$ cat src/rtl/mbc1_bank_ctrl.sv
// MBC1 bank-register sequencer: synchronises the GB write strobe, commits one write per strobe
// and maps ROM/ext-RAM addresses. Define MBC1_EXT_RAM_EN to enable the external-RAM path.
module mbc1_bank_ctrl #(
  parameter int unsigned ROM_ADDR_W  = 19,
  parameter int unsigned RAM_ADDR_W  = 15,
  parameter int unsigned SYNC_STAGES = 2
) (
  input  logic                  clk,
  input  logic                  rst,
  input  logic                  wr_n,
  input  logic                  cs_n,
  input  logic [15:0]           addr,
  input  logic [7:0]            data_in,
  output logic [ROM_ADDR_W-1:0] rom_addr,
  output logic [RAM_ADDR_W-1:0] ram_addr,
  output logic                  ram_sel,
  output logic                  ram_we,
  output logic                  reg_wr_pulse,
  output logic [4:0]            bank_lo,
  output logic [1:0]            bank_hi,
  output logic                  ram_en,
  output logic                  mode
);

  typedef enum logic [1:0] {StIdle, StSettle, StCommit, StRelease} state_e;

  state_e                 state_q, state_d;
  logic [SYNC_STAGES-1:0] wr_sync_q, cs_sync_q, vld_q;
  logic                   hist_q, hist_d;
  logic [2:0]             addr_q;
  logic [4:0]             data_q;
  logic [4:0]             bank_lo_q, bank_lo_d;
  logic [1:0]             bank_hi_q, bank_hi_d;
  logic                   ram_en_q, ram_en_d;
  logic                   mode_q, mode_d;
  logic                   we_c;
  logic                   wr_s, cs_s;
  logic [1:0]             hi_sel;
  logic [20:0]            rom_full;
  logic                   unused_data;

  assign wr_s = wr_sync_q[SYNC_STAGES-1];
  assign cs_s = cs_sync_q[SYNC_STAGES-1];
  assign unused_data = ^data_in[7:5];

  // History stays 0 until the chain holds real samples, so a strobe held low across reset
  // release never looks like a fresh falling edge.
  assign hist_d = vld_q[SYNC_STAGES-1] ? wr_s : 1'b0;

  always_ff @(posedge clk) begin
    if (!rst) begin
      state_q   <= StIdle;
      wr_sync_q <= '1;
      cs_sync_q <= '1;
      vld_q     <= '0;
      hist_q    <= 1'b0;
      addr_q    <= '0;
      data_q    <= '0;
      bank_lo_q <= 5'd1;
      bank_hi_q <= 2'd0;
      ram_en_q  <= 1'b0;
      mode_q    <= 1'b0;
    end else begin
      state_q   <= state_d;
      wr_sync_q <= {wr_sync_q[SYNC_STAGES-2:0], wr_n};
      cs_sync_q <= {cs_sync_q[SYNC_STAGES-2:0], cs_n};
      vld_q     <= {vld_q[SYNC_STAGES-2:0], 1'b1};
      hist_q    <= hist_d;
      addr_q    <= addr[15:13];
      data_q    <= data_in[4:0];
      bank_lo_q <= bank_lo_d;
      bank_hi_q <= bank_hi_d;
      ram_en_q  <= ram_en_d;
      mode_q    <= mode_d;
    end
  end

  always_comb begin
    state_d      = state_q;
    reg_wr_pulse = 1'b0;
    we_c         = 1'b0;
    bank_lo_d    = bank_lo_q;
    bank_hi_d    = bank_hi_q;
    ram_en_d     = ram_en_q;
    mode_d       = mode_q;
    unique case (state_q)
      StIdle: begin
        if (hist_q && !wr_s) state_d = StSettle;
      end
      StSettle: begin
        state_d = wr_s ? StIdle : StCommit;
      end
      StCommit: begin
        reg_wr_pulse = 1'b1;
        state_d      = StRelease;
        case (addr_q)
          3'b000: ram_en_d  = (data_q[3:0] == 4'hA);
          3'b001: bank_lo_d = (data_q == 5'd0) ? 5'd1 : data_q;
          3'b010: bank_hi_d = data_q[1:0];
          3'b011: mode_d    = data_q[0];
          3'b101: we_c      = !cs_s && ram_en_q;
          default: ;
        endcase
      end
      StRelease: begin
        if (wr_s) state_d = StIdle;
      end
      default: state_d = StIdle;
    endcase
  end

  assign hi_sel   = mode_q ? bank_hi_q : 2'b00;
  assign rom_full = addr[14] ? {bank_hi_q, bank_lo_q, addr[13:0]} : {hi_sel, 5'b0, addr[13:0]};
  assign rom_addr = rom_full[ROM_ADDR_W-1:0];

`ifdef MBC1_EXT_RAM_EN
  logic [14:0] ram_full;
  assign ram_full = {hi_sel, addr[12:0]};
  assign ram_addr = ram_full[RAM_ADDR_W-1:0];
  assign ram_sel  = ram_en_q && !cs_n && (addr[15:13] == 3'b101);
  assign ram_we   = we_c;
`else
  logic unused_ram;
  assign unused_ram = ^{cs_n, cs_s, we_c};
  assign ram_addr   = '0;
  assign ram_sel    = 1'b0;
  assign ram_we     = 1'b0;
`endif

  assign bank_lo = bank_lo_q;
  assign bank_hi = bank_hi_q;
  assign ram_en  = ram_en_q;
  assign mode    = mode_q;

endmodule

$ cat config.mk
export PLATFORM = asap7
export DESIGN_NAME = mbc1_bank_ctrl
export DESIGN_NICKNAME = d
export VERILOG_FILES = /design/src/rtl/mbc1_bank_ctrl.sv
export SDC_FILE = /design/constraint.sdc
export NUM_CORES = 1
export LEC_CHECK = 0
export BUFFER_PORTS_ARGS = -buffer_cell BUFx4_ASAP7_75t_R
export CAP_MARGIN = 20
export CORE_UTILIZATION = 44
export CORNER = TC
export DETAILED_ROUTE_END_ITERATION = 8
export MAX_ROUTING_LAYER = M5
export PLACE_DENSITY_LB_ADDON = 0.08
export SLEW_MARGIN = 10
export SYNTH_ARGS = -nofsm -noshare
export SYNTH_HDL_FRONTEND = slang
export SYNTH_SLANG_ARGS = --single-unit
$ cat constraint.sdc
# times in ps, capacitances in fF
create_clock -name clk -period 250 [get_ports clk]
set_input_delay 50 -clock clk [delete_from_list [all_inputs] [get_ports clk]]
set_output_delay 50 -clock clk [all_outputs]
set_load 0.5 [all_outputs]
==> impl_metrics.yaml <==
outcome:
  outcome: "completed"
worst_setup_path:
  critPathSlowestCell: "DFFHQNx1"
  required_ps: 200
  max_stage_delay_ps: 71
  crit_fanout: 4
  arrival_ps: 191
  cp-end-kind: "output pin"
  crit_type: "register to output pin"
  timing.rr.end: "bank_lo[4]$_SDFFE_PN0P_"
  cp-start-kind: "register"
  worstPathBufferInverterCount: 2
  crit_path_cell_trace: "INVx1, AND2x2, BUFx4"
  r2r-start: "state_q[0]$_SDFFE_PN0P_"
  reg2reg_slack_ps: 19
  reg2reg_depth: 4
  setup.worst_path.start: "state_q[1]$_SDFFE_PN0P_"
  critPathTopFamily: "flip-flops"
routing:
  avgRoutedWirePerCell_um: 1.23
  m3_length_um: 89
  topRoutingLayerUsed: "M5"
  vias: 887
  vias_per_cell: 4.96
  wl_um: 221
  ant_nets: 0
  dr.pass1.iters: 3
  remaining_drc_errors: 0
  wl_m2_um: 82
  drt_iter0_drc: 2
  wl_m4_um: 29
run:
  cap_violations: 0
cells_and_area:
  syn2layout_area_growth_pct: 14.8
  final_area_sq_um: 17.4
  drive_gt1_share_pct: 41.6
  insertedDiodeCount: 0
  nNetsFinal: 167
  fin_cells: 179
placement:
  hpwlAfterDp_um: 183
  portBuffers: 26
  placed_cells: 176
  place_area_sq_um: 17.2
  gp_congestion: 0.504
clock_network:
  numCtsBuffers: 3
  ctsResizeCount: 0
  cts_setup_buffers: 0
  tritoncts: "done"
  clk_path_buf_depth: 2
  clkSlewWorstSetupHoldPaths_ps: 36
  cts_root_buf: "BUFx2"
  clk_latency_ps: 47
  cts.sinks: 24
  cts_hold_buf: 0
  htreeDepth: 1
floorplan:
  core_area_sq_um: 33.1
  pin_count: 74
  die_area_sq_um: 61.9
  die_h_um: 7.87
  num_rows: 21
  chipWidth_um: 7.87
  initial_core_util_pct: 45.8
timing:
  worst_pin_slew_ps: 83.6
  setup_violations: 0
  fin_skew_ps: 4.17
  tns_ps: 0
  hold_viol: 0
  relSlewSlack_pct: 73.9
  rsz0062_at_grt: "no"
  fin_crit_ps: 241
  post-route-period-util_pct: 96.6
  max_freq_mhz: 4140
  drv_slew: 0
power:
  p_per_area_nw_per_um2: 9920
  peakVddDrop_mv: 4.94
  p_leak_nw: 16.5
yosys:
  synth_most_common_cell: "BUFx2"
  syn-cell-area_sq_um: 15.1
  synth-seq-cells: 24
  synth_cell_types: 20
  synth.top_cells.by_area: "DFFHQNx1 (46%), BUFx2 (16%), AND2x2 (9.2%), OA211x2 (5.4%), INVx1 (5.2%)"
  synth_common_cells: "BUFx2 (33), DFFHQNx1 (24), INVx1 (18)"
  synth_area_per_cell_sq_um: 0.120
  synth_top_area_cell: "DFFHQNx1"
  yosysTopAreaCellShare_pct: 46.2
  yosys_warnings: 1
  async_reset_ff_share_pct: 0
  synth_seq_area_share_pct: 46.2
  synth_ff_type: "DFFHQNx1"
  syn_inst: 126
grt:
  grt_overflow: 0
  gr-usage-all-layers_pct: 5.88
  grt_pass1_vias: 899
  grt_max_degree: 22
  grt_first_pass_wirelength_um: 349
hold_path:
  holdPathEnd: "vld_q[0]$_DFF_P_"
  min_path_cells: 1
  min_from: "rst"
  hold_path.class: "input pin to register"
report_power, final:
group	internal, mW	switching, mW
combinational	0.00743	0.00551
sequential	0.115	0.00228
clock	0.0126	0.0302
total	0.135	0.0380
worst max-delay path by stage:
stage / to / slack, ps / depth (start not counted)
after floorplan: bank_lo[0]$_SDFFE_PN1P_ / 46 / 5
after global placement: bank_lo[0]$_SDFFE_PN1P_ / 22 / 4
after detailed placement: bank_lo[0]$_SDFFE_PN1P_ / 21 / 4
after CTS: reg_wr_pulse / 7 / 3
after global routing: reg_wr_pulse / 2 / 3
final: reg_wr_pulse / 9 / 3
state kept, by name (all words and copies together) (netlist names):
register	count
addr_q	3
bank_hi	2
bank_lo	5
data_q	5
hist_q	1
mode	1
ram_en	1
state_q	2
vld_q	2
wr_sync_q	2
metrics by stage:
step | setup slack (ps) | power [mW] | hold slack, ps | util [%]
2_1_floorplan | 45.6 | 0.136 | 39.4 | -
3_3_place_gp | 21.5 | 0.134 | 45.9 | 51.9
3_5_place_dp | 21.2 | 0.135 | 46.7 | 51.9
4_1_cts | 7.43 | 0.174 | 19.9 | 52.6
5_1_grt | 1.88 | 0.178 | 17.6 | 52.6
6_report | 8.62 | 0.173 | 20.4 | 52.6
cell families after synthesis:
kind of cell | synth area share [%]
buffers and inverters | 22.4
AND/OR/NAND/NOR | 22.3
flip-flops | 46.2
AO/OA/AOI/OAI | 8.76
other | 0.289
cell type report:
| cell class | instances | area [sq um] |
|---|---|---|
| fillers | 199 | 15.7 |
| clock buffers | 3 | 0.219 |
| repair buffers | 26 | 2.65 |
| tie cells | 17 | 0.744 |
| flip-flops and latches | 24 | 7.00 |
| well taps | 42 | 1.22 |
| multi-input cells | 48 | 4.71 |
| inverters | 19 | 0.846 |
layout by cell type (no fill, tap or decap):
master,netlist,routed
AO21x1,1,1
OAI21x1,1,1
BUFx2,33,3
OA21x2,2,2
INVx1,18,18
AND2x2,16,16
AO21x2,1,1
OR3x1,1,1
NAND2x1,9,9
NOR2x1,2,2
OR5x1,2,2
OR2x2,1,1
BUFx4,0,26
AND4x1,1,1
NOR3x1,1,1
DFFHQNx1,24,24
TIELOx1,1,17
AND5x1,3,3
OA211x2,7,7
INVx2,1,1
per-layer routing:
layer / track usage, % / up-vias
M2: 8.95 / 423
M1: - / 367
M7: - / -
M3: 7.93 / 53
M6: - / 0
M5: 2.81 / 0
M4: 2.78 / 44
(Power assumes the default switching activity.)
